This run uses the ASAP7 PDK with modified .lib files. The gates' delay, capacitance and power values were changed, so the results differ from those of the original ASAP7. The other PDK files (.lef, .gds, wire RC) are unchanged.

[src/rtl/mul_div_sequencer.sv]
// Multi-cycle 8x8 unsigned multiply / 8/8 unsigned restoring divide.
// Drives one external adder_subtractor and registers its result each RUN cycle.
//
// state | meaning
// IDLE  | waiting for start; results from the last operation held
// RUN   | one multiply/divide bit per cycle, 8 cycles
// DONE  | one-cycle done pulse, results valid
module mul_div_sequencer #(
    parameter int WIDTH = 8
) (
    input  logic             clk,
    input  logic             rst_n,
    input  logic             start,
    input  logic             op,
    input  logic [WIDTH-1:0] a_in,
    input  logic [WIDTH-1:0] b_in,
    output logic             busy,
    output logic             done,
    output logic [WIDTH-1:0] result_hi,
    output logic [WIDTH-1:0] result_lo,
    output logic             div_by_zero,
    output logic [WIDTH-1:0] add_a,
    output logic [WIDTH-1:0] add_b,
    output logic             add_subtract,
    input  logic [WIDTH-1:0] add_r,
    input  logic             add_carry
);

    typedef enum logic [1:0] {
        IDLE = 2'd0,
        RUN  = 2'd1,
        DONE = 2'd2
    } state_t;

    localparam logic [2:0] CNT_LAST = 3'(WIDTH - 1);

    state_t           state, state_nxt;
    logic [WIDTH-1:0] h, l, m;
    logic [2:0]       cnt;
    logic             op_q;
    logic             dbz_start;
    logic [WIDTH-1:0] div_s;
    logic             div_qb;

    // A divide with a zero divisor skips RUN and reports straight away.
    assign dbz_start = op && (b_in == '0);

    // Divide: shift the next dividend bit into the partial remainder; H[7] is
    // the ninth remainder bit, so a set H[7] always means the subtract fits.
    assign div_s  = {h[WIDTH-2:0], l[WIDTH-1]};
    assign div_qb = h[WIDTH-1] | add_carry;

    assign result_hi = h;
    assign result_lo = l;

    // State register.
    always_ff @(posedge clk or negedge rst_n) begin
        if (!rst_n) begin
            state <= IDLE;
        end else begin
            state <= state_nxt;
        end
    end

    // Next state, status outputs and adder drive from registered state.
    always_comb begin
        state_nxt    = state;
        busy         = 1'b0;
        done         = 1'b0;
        add_a        = '0;
        add_b        = '0;
        add_subtract = 1'b0;
        case (state)
            IDLE: begin
                if (start) begin
                    state_nxt = dbz_start ? DONE : RUN;
                end
            end
            RUN: begin
                busy = 1'b1;
                if (op_q) begin
                    add_a        = div_s;
                    add_b        = m;
                    add_subtract = 1'b1;
                end else begin
                    add_a = h;
                    add_b = l[0] ? m : '0;
                end
                if (cnt == CNT_LAST) begin
                    state_nxt = DONE;
                end
            end
            DONE: begin
                done      = 1'b1;
                state_nxt = IDLE;
            end
            default: begin
                state_nxt = IDLE;
            end
        endcase
    end

    // Operand load on an accepted start, then one iteration per RUN cycle.
    always_ff @(posedge clk or negedge rst_n) begin
        if (!rst_n) begin
            h           <= '0;
            l           <= '0;
            m           <= '0;
            cnt         <= '0;
            op_q        <= 1'b0;
            div_by_zero <= 1'b0;
        end else begin
            case (state)
                IDLE: begin
                    if (start) begin
                        m    <= b_in;
                        cnt  <= '0;
                        op_q <= op;
                        if (dbz_start) begin
                            h           <= a_in;
                            l           <= '1;
                            div_by_zero <= 1'b1;
                        end else begin
                            h           <= '0;
                            l           <= a_in;
                            div_by_zero <= 1'b0;
                        end
                    end
                end
                RUN: begin
                    cnt <= cnt + 3'd1;
                    if (op_q) begin
                        h <= div_qb ? add_r : div_s;
                        l <= {l[WIDTH-2:0], div_qb};
                    end else begin
                        h <= {add_carry, add_r[WIDTH-1:1]};
                        l <= {add_r[0], l[WIDTH-1:1]};
                    end
                end
                default: begin
                end
            endcase
        end
    end

endmodule

[config.mk]
export PLATFORM = asap7
export DESIGN_NAME = mul_div_sequencer
export DESIGN_NICKNAME = d
export VERILOG_FILES = /design/src/rtl/mul_div_sequencer.sv
export SDC_FILE = /design/constraint.sdc
export NUM_CORES = 1
export LEC_CHECK = 0
export BUFFER_PORTS_ARGS = -buffer_cell BUFx2_ASAP7_75t_R
export CAP_MARGIN = 20
export CELL_PAD_IN_SITES_DETAIL_PLACEMENT = 1
export CELL_PAD_IN_SITES_GLOBAL_PLACEMENT = 1
export CORE_MARGIN = 3
export CORE_UTILIZATION = 42
export CORNER = TC
export DETAILED_ROUTE_END_ITERATION = 8
export HOLD_SLACK_MARGIN = 15.0
export PLACE_DENSITY = 0.85
export SETUP_SLACK_MARGIN = 30.0
export SLEW_MARGIN = 10
export SYNTH_ARGS = -nofsm -noshare
export SYNTH_HDL_FRONTEND = slang
export SYNTH_SLANG_ARGS = --single-unit
export TC_NLDM_LIB_FILES = /design/modified/asap7sc7p5t_AO_RVT_TT_nldm_211120.lib /design/modified/asap7sc7p5t_INVBUF_RVT_TT_nldm_220122.lib /design/modified/asap7sc7p5t_OA_RVT_TT_nldm_211120.lib /design/modified/asap7sc7p5t_SIMPLE_RVT_TT_nldm_211120.lib /design/modified/asap7sc7p5t_SEQ_RVT_TT_nldm_220123.lib
[constraint.sdc]
# times in ps, capacitances in fF
create_clock -name clk -period 210 [get_ports clk]
set_clock_uncertainty 20 [all_clocks]
set_input_delay 21 -clock clk [delete_from_list [all_inputs] [get_ports clk]]
set_output_delay 21 -clock clk [all_outputs]
set_load 0.5 [all_outputs]
[asap7_excerpts/config.mk]
# Excerpt of asap7/config.mk
# A value set with ?= is a default, which the design's own settings replace.
export DONT_USE_CELLS          = *x1p*_ASAP7* *xp*_ASAP7*
export DONT_USE_CELLS          += SDF* ICG*
export PLACE_DENSITY ?= 0.60
export MIN_ROUTING_LAYER       ?= M2
export MIN_CLK_ROUTING_LAYER   ?= M4
export MAX_ROUTING_LAYER       ?= M7
[asap7_excerpts/tech.lef]
# Excerpt of asap7/lef/asap7_tech_1x_201209.lef
LAYER M2
  TYPE ROUTING ;
  DIRECTION HORIZONTAL ;
  WIDTH 0.018 ;
  PITCH 0.045 0.036 ;
END M2
LAYER M3
  TYPE ROUTING ;
  DIRECTION VERTICAL ;
  PITCH 0.036 ;
  WIDTH 0.018 ;
END M3
LAYER M4
  TYPE ROUTING ;
  DIRECTION HORIZONTAL ;
  PITCH 0.048 ;
  WIDTH 0.024 ;
END M4
LAYER M5
  TYPE ROUTING ;
  DIRECTION VERTICAL ;
  PITCH 0.048 ;
  WIDTH 0.024 ;
END M5
LAYER M6
  TYPE ROUTING ;
  DIRECTION HORIZONTAL ;
  PITCH 0.064 ;
  WIDTH 0.032 ;
END M6
LAYER M7
  TYPE ROUTING ;
  DIRECTION VERTICAL ;
  PITCH 0.064 ;
  WIDTH 0.032 ;
  TYPE ROUTING ;
  DIRECTION VERTICAL ;
END M7
# Excerpt of asap7/lef/asap7sc7p5t_28_R_1x_220121a.lef
SITE asap7sc7p5t
  CLASS CORE ;
  SIZE 0.054 BY 0.270 ;
END asap7sc7p5t
[asap7_excerpts/setRC.tcl]
# Excerpt of asap7/setRC.tcl
# Resistance in kohm and capacitance in fF, per um of wire. Final timing uses extracted values instead.
set_layer_rc -layer M2 -resistance 4.62311E-02 -capacitance 1.84542E-01
set_layer_rc -layer M3 -resistance 3.63251E-02 -capacitance 1.53955E-01
set_layer_rc -layer M4 -resistance 2.03083E-02 -capacitance 1.89434E-01
set_layer_rc -layer M5 -resistance 1.93005E-02 -capacitance 1.71593E-01
set_layer_rc -layer M6 -resistance 1.18619E-02 -capacitance 1.76146E-01
set_layer_rc -layer M7 -resistance 1.25311E-02 -capacitance 1.47030E-01
set_wire_rc -signal -resistance 3.23151E-02 -capacitance 1.73323E-01
set_wire_rc -clock -resistance 5.13971E-02 -capacitance 1.44549E-01
[asap7_excerpts/modified/cells.lib]
/* modified .lib (not the original values) */
/* An excerpt, not the whole library; the values are the modified ones that the flow read. It holds,
   for a selection of cell families, the type with the most instances after synthesis (run 1). It
   also covers part of the worst setup path after layout (run 1). Some of that path's arcs have
   their delay table, with only the index points near the path's slews and loads. Where several
   tables fit an arc's edges, the slowest sets its delay; tables that set no delay on this path are
   left out. The other tables are samples, cut to their first index points. All files have the units
   and conditions of the first. Everything else is left out. */
/* /design/modified/asap7sc7p5t_AO_RVT_TT_nldm_211120.lib (modified) */
library (asap7sc7p5t_AO_RVT_TT_nldm_211120) {
  delay_model : table_lookup;
  capacitive_load_unit (1,ff);
  leakage_power_unit : "1pW";
  time_unit : "1ps";
  voltage_unit : "1V";
  nom_voltage : 0.7;
  lu_table_template (delay_template_7x7_x1) {
    variable_1 : input_net_transition;
    variable_2 : total_output_net_capacitance;
  }
  cell (AO21x1_ASAP7_75t_R) {
    area : 0.08748;
    leakage_power () {
      value : 92.2131;
    }
    pin (Y) {
      direction : output;
      function : "(A1 * A2) + (B)";
      timing () {
        related_pin : "A1";
        timing_sense : positive_unate;
        timing_type : combinational;
        cell_rise (delay_template_7x7_x1) {
          index_1 ("5, 10");
          index_2 ("0.72, 1.44, 2.88");
          values ( \
            "11.7799, 14.092, 18.2934", \
            "12.5627, 14.8737, 19.0711" \
          );
        }
      }
    }
    pin (A1) {
      direction : input;
      capacitance : 0.567145;
    }
    pin (A2) {
      direction : input;
      capacitance : 0.58142;
    }
    pin (B) {
      direction : input;
      capacitance : 0.582152;
    }
  }
}
/* /design/modified/asap7sc7p5t_INVBUF_RVT_TT_nldm_220122.lib (modified) */
library (asap7sc7p5t_INVBUF_RVT_TT_nldm_211120) {
  lu_table_template (delay_template_7x7_x1) {
    variable_1 : input_net_transition;
    variable_2 : total_output_net_capacitance;
  }
  cell (BUFx2_ASAP7_75t_R) {
    area : 0.0729;
    leakage_power () {
      value : 117.326;
    }
    pin (Y) {
      direction : output;
      function : "A";
    }
    pin (A) {
      direction : input;
      capacitance : 0.726619;
    }
  }
  cell (BUFx6f_ASAP7_75t_R) {
    area : 0.1458;
    pin (Y) {
      direction : output;
      function : "A";
      timing () {
        related_pin : "A";
        timing_sense : positive_unate;
        timing_type : combinational;
        cell_rise (delay_template_7x7_x1) {
          index_1 ("20, 40, 80");
          index_2 ("5.76, 11.52, 23.04");
          values ( \
            "16.3778, 19.5161, 25.3913", \
            "20.1211, 23.2939, 29.1985", \
            "25.237, 28.465, 34.3772" \
          );
        }
      }
    }
    pin (A) {
      direction : input;
      capacitance : 1.6359;
    }
  }
  cell (INVx1_ASAP7_75t_R) {
    area : 0.04374;
    leakage_power () {
      value : 35.8112;
    }
    pin (Y) {
      direction : output;
      function : "!A";
    }
    pin (A) {
      direction : input;
      capacitance : 0.595131;
    }
  }
  cell (INVx2_ASAP7_75t_R) {
    area : 0.05832;
    pin (Y) {
      direction : output;
      function : "!A";
      timing () {
        related_pin : "A";
        timing_sense : negative_unate;
        timing_type : combinational;
        cell_rise (delay_template_7x7_x1) {
          index_1 ("10, 20, 40, 80");
          index_2 ("2.88, 5.76, 11.52");
          values ( \
            "7.27181, 11.0115, 18.4417", \
            "9.63248, 13.5073, 20.8734", \
            "13.0543, 18.0773, 25.7401", \
            "17.7077, 24.7652, 35.0149" \
          );
        }
      }
    }
    pin (A) {
      direction : input;
      capacitance : 1.1451;
    }
  }
}
/* /design/modified/asap7sc7p5t_OA_RVT_TT_nldm_211120.lib (modified) */
library (asap7sc7p5t_OA_RVT_TT_nldm_211120) {
  lu_table_template (delay_template_7x7_x1) {
    variable_1 : input_net_transition;
    variable_2 : total_output_net_capacitance;
  }
  power_lut_template (power_template_7x7_x1) {
    variable_1 : input_transition_time;
    variable_2 : total_output_net_capacitance;
  }
  cell (OA211x2_ASAP7_75t_R) {
    area : 0.11664;
    leakage_power () {
      value : 126.757;
    }
    pin (Y) {
      direction : output;
      function : "(A1 * B * C) + (A2 * B * C)";
      timing () {
        related_pin : "B";
        timing_sense : positive_unate;
        timing_type : combinational;
        when : "(A1 * A2 * C)";
        cell_fall (delay_template_7x7_x1) {
          index_1 ("5, 10, 20");
          index_2 ("1.44, 2.88");
          values ( \
            "31.2301, 34.7982", \
            "32.7835, 36.3815", \
            "35.7209, 39.3015" \
          );
        }
      }
      internal_power () {
        related_pin : "C";
        when : "(!A1 * A2 * B)";
        rise_power (power_template_7x7_x1) {
          index_1 ("5, 10, 20");
          index_2 ("1.44, 2.88");
          values ( \
            "0.116769, 0.120604", \
            "0.115546, 0.119468", \
            "0.114675, 0.118296" \
          );
        }
      }
    }
    pin (A1) {
      direction : input;
      capacitance : 0.68821;
    }
    pin (A2) {
      direction : input;
      capacitance : 0.72884;
    }
    pin (B) {
      direction : input;
      capacitance : 0.555275;
    }
    pin (C) {
      direction : input;
      capacitance : 0.57028;
    }
  }
}
/* /design/modified/asap7sc7p5t_SIMPLE_RVT_TT_nldm_211120.lib (modified) */
library (asap7sc7p5t_SIMPLE_RVT_TT_nldm_211120) {
  lu_table_template (delay_template_7x7_x1) {
    variable_1 : input_net_transition;
    variable_2 : total_output_net_capacitance;
  }
  power_lut_template (power_template_7x7_x1) {
    variable_1 : input_transition_time;
    variable_2 : total_output_net_capacitance;
  }
  cell (AND2x2_ASAP7_75t_R) {
    area : 0.08748;
    leakage_power () {
      value : 112.34;
    }
    pin (Y) {
      direction : output;
      function : "(A * B)";
      timing () {
        related_pin : "A";
        timing_sense : positive_unate;
        timing_type : combinational;
        cell_rise (delay_template_7x7_x1) {
          index_1 ("5, 10");
          index_2 ("1.44, 2.88");
          values ( \
            "17.0708, 20.2186", \
            "18.1349, 21.2732" \
          );
        }
      }
    }
    pin (A) {
      direction : input;
      capacitance : 0.473659;
    }
    pin (B) {
      direction : input;
      capacitance : 0.515796;
    }
  }
  cell (NAND2x1_ASAP7_75t_R) {
    area : 0.08748;
    leakage_power () {
      value : 57.4784;
    }
    pin (Y) {
      direction : output;
      function : "(!A) + (!B)";
      timing () {
        related_pin : "A";
        timing_sense : negative_unate;
        timing_type : combinational;
        cell_fall (delay_template_7x7_x1) {
          index_1 ("5, 10, 20");
          index_2 ("0.72, 1.44, 2.88");
          values ( \
            "5.31063, 6.80578, 9.74816", \
            "6.25675, 7.76783, 10.7267", \
            "7.55206, 9.33004, 12.4873" \
          );
        }
      }
      internal_power () {
        related_pin : "B";
        rise_power (power_template_7x7_x1) {
          index_1 ("5, 10, 20");
          index_2 ("0.72, 1.44, 2.88");
          values ( \
            "0.157055, 0.163302, 0.168363", \
            "0.150876, 0.155771, 0.161433", \
            "0.144764, 0.148488, 0.15413" \
          );
        }
      }
    }
    pin (A) {
      direction : input;
      capacitance : 0.950576;
    }
    pin (B) {
      direction : input;
      capacitance : 0.950718;
    }
  }
  cell (NOR2x1_ASAP7_75t_R) {
    area : 0.08748;
    leakage_power () {
      value : 68.9328;
    }
    pin (Y) {
      direction : output;
      function : "(!A * !B)";
      timing () {
        related_pin : "A";
        timing_sense : negative_unate;
        timing_type : combinational;
        cell_rise (delay_template_7x7_x1) {
          index_1 ("5, 10, 20");
          index_2 ("0.72, 1.44, 2.88");
          values ( \
            "8.26157, 10.759, 15.6791", \
            "9.60001, 12.1172, 17.0628", \
            "11.7251, 14.526, 19.4982" \
          );
        }
      }
    }
    pin (A) {
      direction : input;
      capacitance : 1.19162;
    }
    pin (B) {
      direction : input;
      capacitance : 1.21044;
    }
  }
  cell (OR2x2_ASAP7_75t_R) {
    area : 0.08748;
    leakage_power () {
      value : 100.625;
    }
    pin (Y) {
      direction : output;
      function : "(A) + (B)";
      timing () {
        related_pin : "A";
        timing_sense : positive_unate;
        timing_type : combinational;
        cell_rise (delay_template_7x7_x1) {
          index_1 ("5, 10");
          index_2 ("1.44, 2.88");
          values ( \
            "15.6997, 18.5624", \
            "17.1966, 20.0729" \
          );
        }
      }
    }
    pin (A) {
      direction : input;
      capacitance : 0.663799;
    }
    pin (B) {
      direction : input;
      capacitance : 0.682201;
    }
  }
  cell (TIEHIx1_ASAP7_75t_R) {
    area : 0.04374;
    leakage_power () {
      value : 0.903138;
    }
    pin (H) {
      direction : output;
      function : "1";
    }
  }
}
/* /design/modified/asap7sc7p5t_SEQ_RVT_TT_nldm_220123.lib (modified) */
library (asap7sc7p5t_SEQ_RVT_TT_nldm_220123) {
  lu_table_template (delay_template_7x7) {
    variable_1 : input_net_transition;
    variable_2 : total_output_net_capacitance;
  }
  power_lut_template (passive_power_template_7x1) {
    variable_1 : input_transition_time;
  }
  cell (DFFASRHQNx1_ASAP7_75t_R) {
    area : 0.37908;
    leakage_power () {
      value : 158.705;
    }
    pin (QN) {
      direction : output;
      function : "IQN";
      timing () {
        related_pin : "CLK";
        timing_sense : non_unate;
        timing_type : rising_edge;
        cell_fall (delay_template_7x7) {
          index_1 ("20, 40");
          index_2 ("2.88, 5.76, 11.52");
          values ( \
            "56.3988, 66.8754, 83.74", \
            "60.8196, 71.2993, 88.1759" \
          );
        }
      }
    }
    pin (CLK) {
      direction : input;
      capacitance : 0.513818;
      internal_power () {
        when : "(!D * !RESETN * !SETN * !QN)";
        rise_power (passive_power_template_7x1) {
          index_1 ("5, 10, 20");
          values ( \
            "0.19225, 0.190158, 0.186644" \
          );
        }
      }
    }
    pin (D) {
      direction : input;
      capacitance : 0.623464;
    }
    pin (RESETN) {
      direction : input;
      capacitance : 0.821167;
    }
    pin (SETN) {
      direction : input;
      capacitance : 1.19819;
    }
    ff (IQN,IQNN) {
      clear : "!SETN";
      clocked_on : "CLK";
      next_state : "!D";
      preset : "!RESETN";
    }
  }
}
The following results are with the modified .lib, not the original.
======== Use of the excerpt's cells after synthesis (run 1) ========
instances and area
  cell type         number  total area (sq um)
  OA211x2           33      3.849
  DFFASRHQNx1       31      11.751
  NAND2x1           23      2.012
  NOR2x1            20      1.750
  INVx1             20      0.875
  AO21x1            17      1.487
  AND2x2            11      0.962
  OR2x2             11      0.962
  BUFx2             9       0.656
  INVx2             1       0.058
  TIEHIx1           1       0.044
  other types (14)  51      6.619
  total             228     31.026

======== Slew, load and delay along the final worst setup path (run 1) ========
With extracted wires. A load is pins plus wire; the timer also models wire resistance, so a delay can differ from the table's value at that load.
start of the path
  path kind ............................... reg-to-output
  clock arrival at the launching flip-flop .. 39.8 ps
arc by arc
  cell type    arc        edges         wire delay to the input (ps)  slew at the input (ps)  fanout  load capacitance (fF)  arc delay (ps)  output arrival (ps)
  DFFASRHQNx1  CLK -> QN  rise -> fall  0.0                           25.6                    3       3.47                   59.6            99.4
  INVx2        A -> Y     fall -> rise  0.3                           33.5                    4       6.23                   16.8            116.5
  BUFx6f       A -> Y     rise -> rise  1.0                           22.9                    7       9.20                   17.8            135.3
  NAND2x1      A -> Y     rise -> fall  2.3                           16.1                    1       0.69                   7.0             144.6
  OA211x2      B -> Y     fall -> fall  0.1                           8.4                     1       0.98                   31.1            175.7
  BUFx3        A -> Y     fall -> fall  0.1                           12.2                    1       1.23                   13.9            189.7
at the end point
  arrival ................................. 189.9 ps
  required time ........................... 169.0 ps
  slack ................................... -20.9 ps

The following results are with the modified .lib, not the original.
==> impl_table.tex, run 1 <==
\begin{tabular}{lr}
\hline
Metric & Value \\
\hline
\multicolumn{2}{l}{\textbf{STA}} \\
\quad Worst slew margin relative to its limit & 0.629 \\
\quad Count of final hold-check violations & 0 \\
\quad Period minus WS final & 231 ps \\
\quad Minimum setup slack in the final design & -20.9 ps \\
\quad Fin Setup TNS & -435 ps \\
\quad Final-report max-slew violation count & 0 \\
\quad Fin crit share & 1.10 \\
\quad Endpoints failing setup & 33 \\
\quad Setup repair after global routing missed its margin & true \\
\quad Measured slew at the worst slew-check pin & 119 ps \\
\quad Highest achievable clock rate & 4330 MHz \\
\multicolumn{2}{l}{\textbf{Detailed routing}} \\
\quad Detailed-route wire length per cell & 2.62 um \\
\quad Amount of wire on M3 after detailed routing & 625 um \\
\quad Starting DRT DRC Count & 84 \\
\quad Sum of M4 wire segment lengths after detailed routing & 158 um \\
\quad First-pass DRT Iterations & 4 \\
\quad Length of routed wiring on M2 & 391 um \\
\quad Post-route antenna net violation count & 0 \\
\quad Routed wire length & 1230 um \\
\quad Ratio of routed vias to standard cells & 6.71 \\
\quad DRC violation count after routing & 0 \\
\quad Detailed-route via count & 3161 \\
\multicolumn{2}{l}{\textbf{Floorplan}} \\
\quad Placeable core area & 69.1 um\^{}2 \\
\quad I/O pin count & 65 \\
\quad Floorplan row count & 30 \\
\quad Floorplan die area & 213 um\^{}2 \\
\quad Die Y-Extent & 14.6 um \\
\quad Die width & 14.6 um \\
\quad Effective utilization at floorplan & 0.449 \\
\multicolumn{2}{l}{\textbf{Status}} \\
\quad Result of the run & finished with violations \\
\quad Violated checks & negative setup slack \\
\multicolumn{2}{l}{\textbf{Worst setup path}} \\
\quad Critical path start-end classification & reg -> out \\
\quad Setup slack on the worst flop-to-flop path & -16 ps \\
\quad Worst path slowest cell & DFFASRHQNx1 \\
\quad Delay-heaviest family, CP & flip-flops \\
\quad Count of buffer and inverter cells on the critical path & 3 \\
\quad Crit Path Max Fanout & 7 \\
\quad Critical Path AT & 190 ps \\
\quad Worst setup SP type & flop \\
\quad Reg-to-reg critical path endpoint & result\_hi[1]\$\_DFFE\_PN0P\_ \\
\quad Critical R2R Launch & op\_q\$\_DFFE\_PN0P\_ \\
\quad Depth of the worst register-to-register path & 7 \\
\quad Required @ worst endpoint & 169 ps \\
\quad Worst path cell trace & INVx2 > BUFx6f > NAND2x1 > OA211x2 > BUFx3 \\
\quad Sort of element at the end of the critical path & primary output \\
\quad Largest stage delay, worst path & 60 ps \\
\multicolumn{2}{l}{\textbf{Yosys}} \\
\quad Synth Cell Area & 31.0 um\^{}2 \\
\quad Share of synthesized area occupied by flip-flops and latches & 0.379 \\
\quad Gate count of the mapped netlist & 228 \\
\quad Post-Synthesis Mean Instance Area & 0.136 um\^{}2 \\
\quad Number of distinct library cells after synthesis & 25 \\
\quad Cell types with the largest area share after synthesis & DFFASRHQNx1 (38\%), OA211x2 (12\%), NAND2x1 (6.5\%) \\
\quad Area fraction of the dominant cell type after synthesis & 0.379 \\
\quad Seq cells post-synth & 31 \\
\quad Top cell type by total area after synthesis & DFFASRHQNx1 \\
\quad Yosys synthesis warning count & 1 \\
\multicolumn{2}{l}{\textbf{Clocking}} \\
\quad Buffer levels on the longest clock path & 2 \\
\quad Num CTS Buffers & 5 \\
\quad Clock transition at the registers of the reported paths & 29 ps \\
\quad Sinks on the clock net & 31 \\
\quad CTS root buffer & BUFx2 \\
\quad Clock latency on the worst-skew pair & 41 ps \\
\quad Clock tree from TritonCTS & done \\
\quad H-tree depth reported by CTS & 2 \\
\multicolumn{2}{l}{\textbf{Cells and area}} \\
\quad Layout net count & 439 \\
\quad Final antenna diode count & 0 \\
\quad Layout cell share with drive strength beyond 1 & 0.650 \\
\quad Most frequent cells in the layout & BUFx2 (119), OA211x2 (33), DFFASRHQNx1 (31), TIEHIx1 (31), BUFx3 (30) \\
\quad Filler-free cell count of the finished design & 471 \\
\quad Relative area change from synthesis to final layout & 54.6\% \\
\quad Layout filler cell count & 568 \\
\quad Commonest non-fill, non-tap cell in the layout & BUFx2 \\
\multicolumn{2}{l}{\textbf{Pwr}} \\
\quad Static leakage power & 28.8 nW \\
\quad Power per Cell Area & 32400 nW/um\^{}2 \\
\quad Peak ir drop on the vdd network & 0.00772 V \\
\multicolumn{2}{l}{\textbf{Placed design}} \\
\quad Detailed-placement wirelength estimate & 713 um \\
\quad Worst setup slack before clock tree synthesis & 10.9 ps \\
\quad RD Place Congestion & 0.542 \\
\quad Placed Cells incl. Taps & 376 \\
\quad Count of port buffers added during placement & 64 \\
\multicolumn{2}{l}{\textbf{Global route}} \\
\quad Maximum number of pins on one net before global-route repair & 32 \\
\quad Number of global-route vias before repair & 3073 \\
\quad Remaining global-route overflow & 0 \\
\quad Total track usage & 0.0678 \\
\quad First-pass GRT wire length & 1790 um \\
\multicolumn{2}{l}{\textbf{Min path}} \\
\quad WHS Path Cells & 5 \\
\quad Hold/Removal Path Class & in -> reg \\
\quad Hold wc startpoint & start \\
\quad End of the worst hold path & div\_by\_zero\$\_DFFE\_PN0P\_ \\
\multicolumn{2}{l}{\textbf{Job}} \\
\quad \# Max-Cap Violations & 0 \\
\hline
\end{tabular}
-- cells in the mapped netlist (all sizes together) --
| cell | n |
|---|---|
| OA211 | 33 |
| DFFASRHQN | 31 |
| NAND2 | 23 |
| INV | 22 |
| NOR2 | 20 |
| BUF | 19 |
| AO21 | 17 |
| AND2 | 11 |
| OR2 | 11 |
| OR4 | 9 |
| AO221 | 8 |
| OA31 | 7 |
| OA21 | 5 |
| AND3 | 3 |
| OAI21 | 3 |
| OR3 | 3 |
| AOI211 | 1 |
| AOI21 | 1 |
| TIEHI | 1 |
-- what timing repair did --
item | in CTS | in global routing
pin swaps | 23 | 5
hold buffers | 67 | 1
gates cloned | 4 | 1
setup buffers | 12 | 2
setup endpoints to repair | 46 | 50
hold endpoints to repair | 60 | 1
gates resized for setup | 59 | 14
-- worst min-delay path, cell delays in order --
cell	delay, ps
BUFx2	12
BUFx2	16
AND3x4	26
INVx1	10
AOI21x1	6
-- layer usage --
layer | track usage | share of wire
M6 | 0 | 0
M5 | 0.0239 | 0.046
M4 | 0.0352 | 0.13
M2 | 0.119 | 0.32
M3 | 0.149 | 0.51
M7 | 0 | 0
-- cell type report --
cell class / instances / area, um^2 / area share
flip-flops and latches: 31 / 11.8 / 0.245
clock buffers: 6 / 0.510 / 0.0106
repair buffers: 164 / 13.9 / 0.289
tie cells: 31 / 1.36 / 0.0283
clock inverters: 2 / 0.146 / 0.00304
inverters: 22 / 1.08 / 0.0225
well taps: 60 / 1.75 / 0.0365
multi-input cells: 155 / 17.5 / 0.365
-- metrics by stage --
stage / hold WS [ps] / util / total power, W / cell area, um^2
2_1_floorplan: -15.5 / - / 0.000933 / 32.7
3_3_place_gp: 18.8 / 0.556 / 0.00112 / 38.4
3_5_place_dp: 19.2 / 0.556 / 0.00114 / 38.4
4_1_cts: 15.3 / 0.682 / 0.00147 / 47.1
5_1_grt: 15.2 / 0.694 / 0.00161 / 48.0
6_report: 15.3 / 0.694 / 0.00155 / 48.0
-- cells by family (layout without fill, tap and decap cells) --
kind of cell           count (synthesis)  after routing  synth area share
AND/OR/NAND/NOR                       80             80             0.230
buffers and inverters                 41            194            0.0898
flip-flops                            31             31             0.379
AO/OA/AOI/OAI                         75             75             0.300
other                                  1             31           0.00141
-- state kept, by name, summed over array words and instances (netlist names) --
register     count
cnt              3
result_hi        8
result_lo        8
m                8
div_by_zero      1
op_q             1
state            2
-- how the worst max path moves through the flow --
stage                          from                       end  cells past startpoint
3_5_place_dp       op_q$_DFFE_PN0P_  result_hi[4]$_DFFE_PN0P_                      5
6_report           op_q$_DFFE_PN0P_                  add_a[6]                      5
5_1_grt            op_q$_DFFE_PN0P_                  add_a[5]                      5
3_3_place_gp       op_q$_DFFE_PN0P_  result_hi[7]$_DFFE_PN0P_                      5
4_1_cts        state[0]$_DFFE_PN0P_                  add_a[6]                      6
2_1_floorplan  state[1]$_DFFE_PN0P_  result_hi[0]$_DFFE_PN0P_                      4
-- where the power goes --
| group | switching [W] | leakage [nW] | internal (W) |
|---|---|---|---|
| combinational | 0.000529 | 25.3 | 0.000573 |
| clock | 0.0000751 | 0.577 | 0.0000479 |
| sequential | 0.000111 | 2.96 | 0.000217 |
Note: power is estimated with default switching activity, not from simulation.
==> inputs of run 2 (changes only) <==
--- a/config.mk
+++ b/config.mk
@@ -14,7 +14,7 @@
 export CORNER = TC
 export DETAILED_ROUTE_END_ITERATION = 8
 export HOLD_SLACK_MARGIN = 15.0
-export PLACE_DENSITY = 0.85
+export PLACE_DENSITY_LB_ADDON = 0.1
 export SETUP_SLACK_MARGIN = 30.0
 export SLEW_MARGIN = 10
 export SYNTH_ARGS = -nofsm -noshare
The following results are with the modified .lib, not the original.
==> impl_table.tex, run 2 (synthesized netlist as in run 1, its figures left out) <==
\begin{tabular}{lr}
\hline
Metric & Value \\
\hline
\multicolumn{2}{l}{\textbf{Floorplan}} \\
\quad Floorplan row count & 30 \\
\quad Placeable core area & 69.1 um\^{}2 \\
\quad Die width & 14.6 um \\
\quad Floorplan die area & 213 um\^{}2 \\
\quad Effective utilization at floorplan & 0.449 \\
\quad I/O pin count & 65 \\
\quad Die Y-Extent & 14.6 um \\
\multicolumn{2}{l}{\textbf{Clocking}} \\
\quad CTS root buffer & BUFx2 \\
\quad Sinks on the clock net & 31 \\
\quad Buffer levels on the longest clock path & 2 \\
\quad Clock transition at the registers of the reported paths & 26 ps \\
\quad Clock tree from TritonCTS & done \\
\quad Clock latency on the worst-skew pair & 40 ps \\
\quad Num CTS Buffers & 5 \\
\quad H-tree depth reported by CTS & 2 \\
\multicolumn{2}{l}{\textbf{Pwr}} \\
\quad Power per Cell Area & 32500 nW/um\^{}2 \\
\quad Net switching power of the design & 0.000697 W \\
\quad Static leakage power & 28.8 nW \\
\quad Portion of total power attributed to sequential cells & 0.205 \\
\quad Net Sw Frac & 0.450 \\
\quad Combinational share of power & 0.722 \\
\quad Peak ir drop on the vdd network & 0.00817 V \\
\quad Proportion of power drawn by the clock network & 0.073 \\
\quad Cell-internal power & 0.000851 W \\
\multicolumn{2}{l}{\textbf{Cells and area}} \\
\quad Layout filler cell count & 563 \\
\quad Area occupied by registers & 11.8 um\^{}2 \\
\quad Commonest non-fill, non-tap cell in the layout & BUFx2 \\
\quad Layout cell share with drive strength beyond 1 & 0.639 \\
\quad Most frequent cells in the layout & BUFx2 (115), OA211x2 (33), DFFASRHQNx1 (31), TIEHIx1 (31), BUFx3 (30) \\
\quad Multi-input logic area & 17.3 um\^{}2 \\
\quad Summed area of non-filler cells in the final layout & 47.7 um\^{}2 \\
\quad Filler-free cell count of the finished design & 467 \\
\quad Relative area change from synthesis to final layout & 53.8\% \\
\quad Layout net count & 436 \\
\quad Final antenna diode count & 0 \\
\multicolumn{2}{l}{\textbf{Worst setup path}} \\
\quad Critical path start-end classification & reg -> reg \\
\quad Worst path cell trace & BUFx3 > BUFx12f > BUFx3 > BUFx12f > OR4x1 > OA211x2 > AO221x2 \\
\quad Count of buffer and inverter cells on the critical path & 4 \\
\quad Worst path slowest cell & DFFASRHQNx1 \\
\quad Sort of element at the end of the critical path & flop \\
\quad Worst setup SP type & flop \\
\quad Crit Path Max Fanout & 10 \\
\quad Required @ worst endpoint & 225 ps \\
\quad Critical Path AT & 252 ps \\
\quad Largest stage delay, worst path & 57 ps \\
\quad Delay-heaviest family, CP & buffers and inverters \\
\multicolumn{2}{l}{\textbf{STA}} \\
\quad Fin Setup TNS & -547 ps \\
\quad Period minus WS final & 237 ps \\
\quad Measured slew at the worst slew-check pin & 115 ps \\
\quad Highest achievable clock rate & 4210 MHz \\
\quad Setup repair after global routing missed its margin & true \\
\quad Endpoints failing setup & 27 \\
\quad Fin crit share & 1.13 \\
\quad Minimum setup slack in the final design & -27.5 ps \\
\quad Hold Slack & 16.4 ps \\
\quad Final-report max-slew violation count & 0 \\
\quad Worst slew margin relative to its limit & 0.642 \\
\quad Count of final hold-check violations & 0 \\
\multicolumn{2}{l}{\textbf{Detailed routing}} \\
\quad Detailed-route wire length per cell & 2.57 um \\
\quad Starting DRT DRC Count & 84 \\
\quad Routed wire length & 1200 um \\
\quad DRC violation count after routing & 0 \\
\quad Post-route antenna net violation count & 0 \\
\quad Detailed-route via count & 3135 \\
\quad Ratio of routed vias to standard cells & 6.71 \\
\quad First-pass DRT Iterations & 3 \\
\multicolumn{2}{l}{\textbf{Status}} \\
\quad Result of the run & finished with violations \\
\quad Violated checks & negative setup slack \\
\multicolumn{2}{l}{\textbf{Global route}} \\
\quad Number of global-route vias before repair & 2951 \\
\quad First-pass GRT wire length & 1670 um \\
\quad Total track usage & 0.0627 \\
\quad Maximum number of pins on one net before global-route repair & 32 \\
\quad Remaining global-route overflow & 0 \\
\multicolumn{2}{l}{\textbf{Job}} \\
\quad \# Max-Cap Violations & 0 \\
\multicolumn{2}{l}{\textbf{Placed design}} \\
\quad Detailed-placement wirelength estimate & 707 um \\
\quad Worst setup slack before clock tree synthesis & 9.56 ps \\
\quad Placed Cells incl. Taps & 377 \\
\quad Count of port buffers added during placement & 64 \\
\quad RD Place Congestion & 0.519 \\
\quad Cell area reported after detailed placement & 38.7 um\^{}2 \\
\multicolumn{2}{l}{\textbf{Min path}} \\
\quad Hold/Removal Path Class & in -> reg \\
\hline
\end{tabular}
[run 2: cell count changes in the layout (fill, tap and decap cells not counted), sizes merged]
cell,delta
INV,-1
BUF,-3
[run 2: worst paths after layout]
kind / startpoint / end / slack, ps / cells after the start
min: a_in[7] / result_hi[7]$_DFFE_PN0P_ / 16 / 5
max reg2reg: op_q$_DFFE_PN0P_ / result_hi[1]$_DFFE_PN0P_ / -27 / 7
min in group asynchronous: rst_n / result_hi[5]$_DFFE_PN0P_ / 26 / 5
max: op_q$_DFFE_PN0P_ / result_hi[1]$_DFFE_PN0P_ / -27 / 7
min reg2reg: div_by_zero$_DFFE_PN0P_ / div_by_zero$_DFFE_PN0P_ / 24 / 1
max in group asynchronous: rst_n / m[1]$_DFFE_PN0P_ / 117 / 5
[run 2: per-stage QoR]
step,total power (W),util
after floorplan,0.000933,-
after global placement,0.00115,0.559
after detailed placement,0.00116,0.559
after CTS,0.00143,0.665
after global routing,0.00160,0.691
final,0.00155,0.691
[run 2: layer usage]
| layer | GRT usage | vias to the layer above | wire, um |
|---|---|---|---|
| M5 | 0.0228 | 0 | 61 |
| M7 | 0 | - | 0 |
| M4 | 0.0331 | 51 | 147 |
| M6 | 0 | 0 | 0 |
| M2 | 0.119 | 1732 | 372 |
| M3 | 0.130 | 229 | 617 |
| M1 | - | 1123 | - |
[run 2: power groups by stage]
stage / combinational (W) / sequential, W / clock [W]
floorplan: 0.000629 / 0.000303 / 0
global placement: 0.000839 / 0.000309 / 0
detailed placement: 0.000848 / 0.000311 / 0
CTS: 0.00101 / 0.000307 / 0.000113
global route: 0.00117 / 0.000323 / 0.000117
finish: 0.00112 / 0.000317 / 0.000113
[run 2: layout make-up]
| type | count | share of cell area |
|---|---|---|
| clock buffers | 6 | 0.0107 |
| clock inverters | 1 | 0.00122 |
| inverters | 22 | 0.0229 |
| multi-input cells | 155 | 0.362 |
| flip-flops and latches | 31 | 0.246 |
| well taps | 60 | 0.0367 |
| tie cells | 31 | 0.0284 |
| repair buffers | 161 | 0.292 |
[run 2: worst min-delay path: stages]
cell,delay (ps)
BUFx2,11
BUFx2,13
BUFx2,14
BUFx2,13
AO221x2,19
[run 2: timing repair]
item | CTS | global route
gates cloned | 5 | 2
endpoints found under the hold margin | 59 | 1
setup endpoints to repair | 46 | 46
pin swaps | 9 | 32
setup buffers | 6 | 6
hold buffers | 63 | 1
gates resized for setup | 44 | 21
==> inputs of run 3 (changes only) <==
--- a/config.mk
+++ b/config.mk
@@ -5,6 +5,7 @@
 export SDC_FILE = /design/constraint.sdc
 export NUM_CORES = 1
 export LEC_CHECK = 0
+export ABC_AREA = 1
 export BUFFER_PORTS_ARGS = -buffer_cell BUFx2_ASAP7_75t_R
 export CAP_MARGIN = 20
 export CELL_PAD_IN_SITES_DETAIL_PLACEMENT = 1
==> constraint.sdc (replaced) <==
# times in ps, capacitances in fF
create_clock -name clk -period 266 [get_ports clk]
set_clock_uncertainty 20 [all_clocks]
set_input_delay 26.6 -clock clk [delete_from_list [all_inputs] [get_ports clk]]
set_output_delay 26.6 -clock clk [all_outputs]
set_load 0.5 [all_outputs]
The following results are with the modified .lib, not the original.
==> impl_table.tex, run 3 <==
\begin{tabular}{lr}
\hline
Metric & Value \\
\hline
\multicolumn{2}{l}{\textbf{Status}} \\
\quad Result of the run & complete, no violations \\
\multicolumn{2}{l}{\textbf{STA}} \\
\quad Count of final hold-check violations & 0 \\
\quad Minimum setup slack in the final design & 38.8 ps \\
\quad Endpoints failing setup & 0 \\
\quad Worst slew margin relative to its limit & 0.620 \\
\quad Final-report max-slew violation count & 0 \\
\quad Measured slew at the worst slew-check pin & 122 ps \\
\quad Fin crit share & 0.854 \\
\quad Setup repair after global routing missed its margin & false \\
\quad Fin Setup TNS & 0 ps \\
\quad Period minus WS final & 227 ps \\
\quad Highest achievable clock rate & 4400 MHz \\
\multicolumn{2}{l}{\textbf{Cells and area}} \\
\quad Relative area change from synthesis to final layout & 42.2\% \\
\quad Most frequent cells in the layout & BUFx2 (152), INVx1 (53), AOI21x1 (42) \\
\quad Layout cell share with drive strength beyond 1 & 0.463 \\
\quad Filler-free cell count of the finished design & 526 \\
\quad Layout net count & 490 \\
\quad Final antenna diode count & 0 \\
\quad Commonest non-fill, non-tap cell in the layout & BUFx2 \\
\multicolumn{2}{l}{\textbf{Yosys}} \\
\quad Post-Synthesis Mean Instance Area & 0.124 um\^{}2 \\
\quad Gate count of the mapped netlist & 274 \\
\quad Most frequent cell after synthesis & INVx1 \\
\quad Synth Cell Area & 34.0 um\^{}2 \\
\quad Number of distinct library cells after synthesis & 25 \\
\quad Area fraction of the dominant cell type after synthesis & 0.345 \\
\quad Synth Flop Type & DFFASRHQNx1 \\
\quad Proportion of synthesized flip-flops having asynchronous set or reset & 1.00 \\
\quad Top cell type by total area after synthesis & DFFASRHQNx1 \\
\quad Share of synthesized area occupied by flip-flops and latches & 0.345 \\
\quad Leading cell types by count after synthesis & INVx1 (53), AOI21x1 (42), NOR2x1 (38), DFFASRHQNx1 (31), AO21x1 (19) \\
\quad Yosys synthesis warning count & 1 \\
\quad Cell types with the largest area share after synthesis & DFFASRHQNx1 (35\%), AOI21x1 (14\%), NOR2x1 (9.8\%) \\
\quad Seq cells post-synth & 31 \\
\multicolumn{2}{l}{\textbf{Detailed routing}} \\
\quad Length of routed wiring on M2 & 382 um \\
\quad First-pass DRT Iterations & 4 \\
\quad DRC violation count after routing & 0 \\
\quad Sum of M4 wire segment lengths after detailed routing & 108 um \\
\quad Detailed-route wire length per cell & 1.96 um \\
\quad Starting DRT DRC Count & 25 \\
\quad Top layer used by detailed routing & M5 \\
\quad Ratio of routed vias to standard cells & 5.83 \\
\quad Routed wire length & 1030 um \\
\quad Amount of wire on M3 after detailed routing & 498 um \\
\quad Post-route antenna net violation count & 0 \\
\quad Detailed-route via count & 3069 \\
\multicolumn{2}{l}{\textbf{Placed design}} \\
\quad Count of port buffers added during placement & 64 \\
\quad Detailed-placement wirelength estimate & 712 um \\
\quad Placed Cells incl. Taps & 427 \\
\quad RD Place Congestion & 0.544 \\
\quad Worst setup slack before clock tree synthesis & 52.1 ps \\
\multicolumn{2}{l}{\textbf{Global route}} \\
\quad Number of global-route vias before repair & 3082 \\
\quad Remaining global-route overflow & 0 \\
\quad Maximum number of pins on one net before global-route repair & 32 \\
\quad Total track usage & 0.0561 \\
\quad First-pass GRT wire length & 1640 um \\
\multicolumn{2}{l}{\textbf{Min path}} \\
\quad Hold wc startpoint & op \\
\quad End of the worst hold path & op\_q\$\_DFFE\_PN0P\_ \\
\quad WHS Path Cells & 5 \\
\quad Hold/Removal Path Class & in -> reg \\
\multicolumn{2}{l}{\textbf{Pwr}} \\
\quad Peak ir drop on the vdd network & 0.00515 V \\
\quad Static leakage power & 25.6 nW \\
\quad Power per Cell Area & 23100 nW/um\^{}2 \\
\multicolumn{2}{l}{\textbf{Worst setup path}} \\
\quad Reg-to-reg critical path endpoint & result\_hi[7]\$\_DFFE\_PN0P\_ \\
\quad Critical path start-end classification & reg -> out \\
\quad Count of buffer and inverter cells on the critical path & 4 \\
\quad Delay-heaviest family, CP & flip-flops \\
\quad Crit Path Max Fanout & 9 \\
\quad Worst setup SP type & flop \\
\quad Worst path slowest cell & DFFASRHQNx1 \\
\quad Critical Path AT & 181 ps \\
\quad Worst path cell trace & INVx4 > NAND2x2 > BUFx6f > OR3x1 > INVx1 > BUFx2 \\
\quad Critical R2R Launch & state[1]\$\_DFFE\_PN0P\_ \\
\quad Sort of element at the end of the critical path & primary output \\
\quad Depth of the worst register-to-register path & 6 \\
\quad Largest stage delay, worst path & 59 ps \\
\quad Required @ worst endpoint & 219 ps \\
\quad Setup slack on the worst flop-to-flop path & 42 ps \\
\multicolumn{2}{l}{\textbf{Job}} \\
\quad \# Max-Cap Violations & 0 \\
\multicolumn{2}{l}{\textbf{Clocking}} \\
\quad Num CTS Buffers & 5 \\
\quad Buffer levels on the longest clock path & 2 \\
\quad H-tree depth reported by CTS & 2 \\
\quad Clock latency on the worst-skew pair & 40 ps \\
\quad Sinks on the clock net & 31 \\
\quad CTS root buffer & BUFx2 \\
\quad Clock transition at the registers of the reported paths & 27 ps \\
\quad Clock tree from TritonCTS & done \\
\multicolumn{2}{l}{\textbf{Floorplan}} \\
\quad Floorplan die area & 225 um\^{}2 \\
\quad Die width & 15.0 um \\
\quad Placeable core area & 77.4 um\^{}2 \\
\quad I/O pin count & 65 \\
\quad Floorplan row count & 32 \\
\quad Effective utilization at floorplan & 0.440 \\
\quad Die Y-Extent & 15.0 um \\
\hline
\end{tabular}
-- run 3: cell count changes in the layout (fill, tap and decap cells not counted), moves of 11 or more --
cell / change
AOI21x1: +41
NOR2x1: +18
OA211x2: -33
OR2x2: -11
BUFx6f: -15
INVx1: +37
BUFx3: -17
BUFx2: +37
-- run 3: worst min-delay path: cells and delay by family --
| family | cells | cell delay (ps) |
|---|---|---|
| buf+inv | 4 | 52 |
| compound gates | 1 | 14 |
-- run 3: what timing repair did --
| action | in CTS | in global routing |
|---|---|---|
| resized for setup | 4 | 0 |
| hold buffers | 81 | 2 |
| endpoints found under the hold margin | 59 | 2 |
| setup buffers | 7 | 1 |
| endpoints found under the setup margin | 17 | 8 |
| pin swaps | 2 | 0 |
| cloned | 0 | 0 |
-- run 3: power breakdown --
group | switching [W] | total (W) | internal (W)
Clock | 0.0000584 | 0.0000859 | 0.0000274
Combinational | 0.000449 | 0.000812 | 0.000363
Sequential | 0.0000529 | 0.000221 | 0.000168
Total | 0.000560 | 0.00112 | 0.000558
-- run 3: through the flow --
stage / total power, W / hold slack [ps] / instance area, um^2 / utilization
after CTS: 0.00111 / 15.0 / 48.2 / 0.622
after detailed placement: 0.000889 / 25.4 / 41.0 / 0.529
final: 0.00112 / 17.7 / 48.4 / 0.625
after global routing: 0.00118 / 15.6 / 48.4 / 0.625
after floorplan: 0.000746 / -9.91 / 35.4 / -
after global placement: 0.000882 / 25.4 / 41.0 / 0.529
-- run 3: worst max path at each step --
stage	from	slack [ps]	to	depth (start not counted)
finish	state[0]$_DFFE_PN0P_	39	add_b[1]	6
global route	result_lo[0]$_DFFE_PN0P_	31	add_b[1]	5
CTS	state[0]$_DFFE_PN0P_	34	add_b[1]	6
detailed placement	state[0]$_DFFE_PN0P_	52	add_a[2]	7
global placement	state[0]$_DFFE_PN0P_	55	add_a[0]	7
floorplan	state[0]$_DFFE_PN0P_	78	add_a[0]	6
-- run 3: cell type report --
class,count,area [um^2]
Multi-Input combinational cell,170,17.9
Tap cell,64,1.87
Inverter,61,2.93
Tie cell,31,1.36
Sequential cell,31,11.8
Clock inverter,3,0.219
Timing Repair Buffer,161,12.0
Fill cell,675,29.0
Clock buffer,5,0.365
-- run 3: cell families (layout without fill, tap and decap cells) --
| group | count (synthesis) | in the layout | synth area share |
|---|---|---|---|
| flops | 31 | 31 | 0.345 |
| simple gates | 82 | 82 | 0.224 |
| other cells | 1 | 31 | 0.00128 |
| buf+inv | 72 | 230 | 0.127 |
| compound gates | 88 | 88 | 0.302 |
-- run 3: per-layer routing --
layer | track usage | vias to the layer above
M7 | 0 | -
M6 | 0 | 0
M5 | 0.0159 | 0
M4 | 0.0279 | 33
M3 | 0.112 | 144
M2 | 0.116 | 1685
M1 | - | 1207
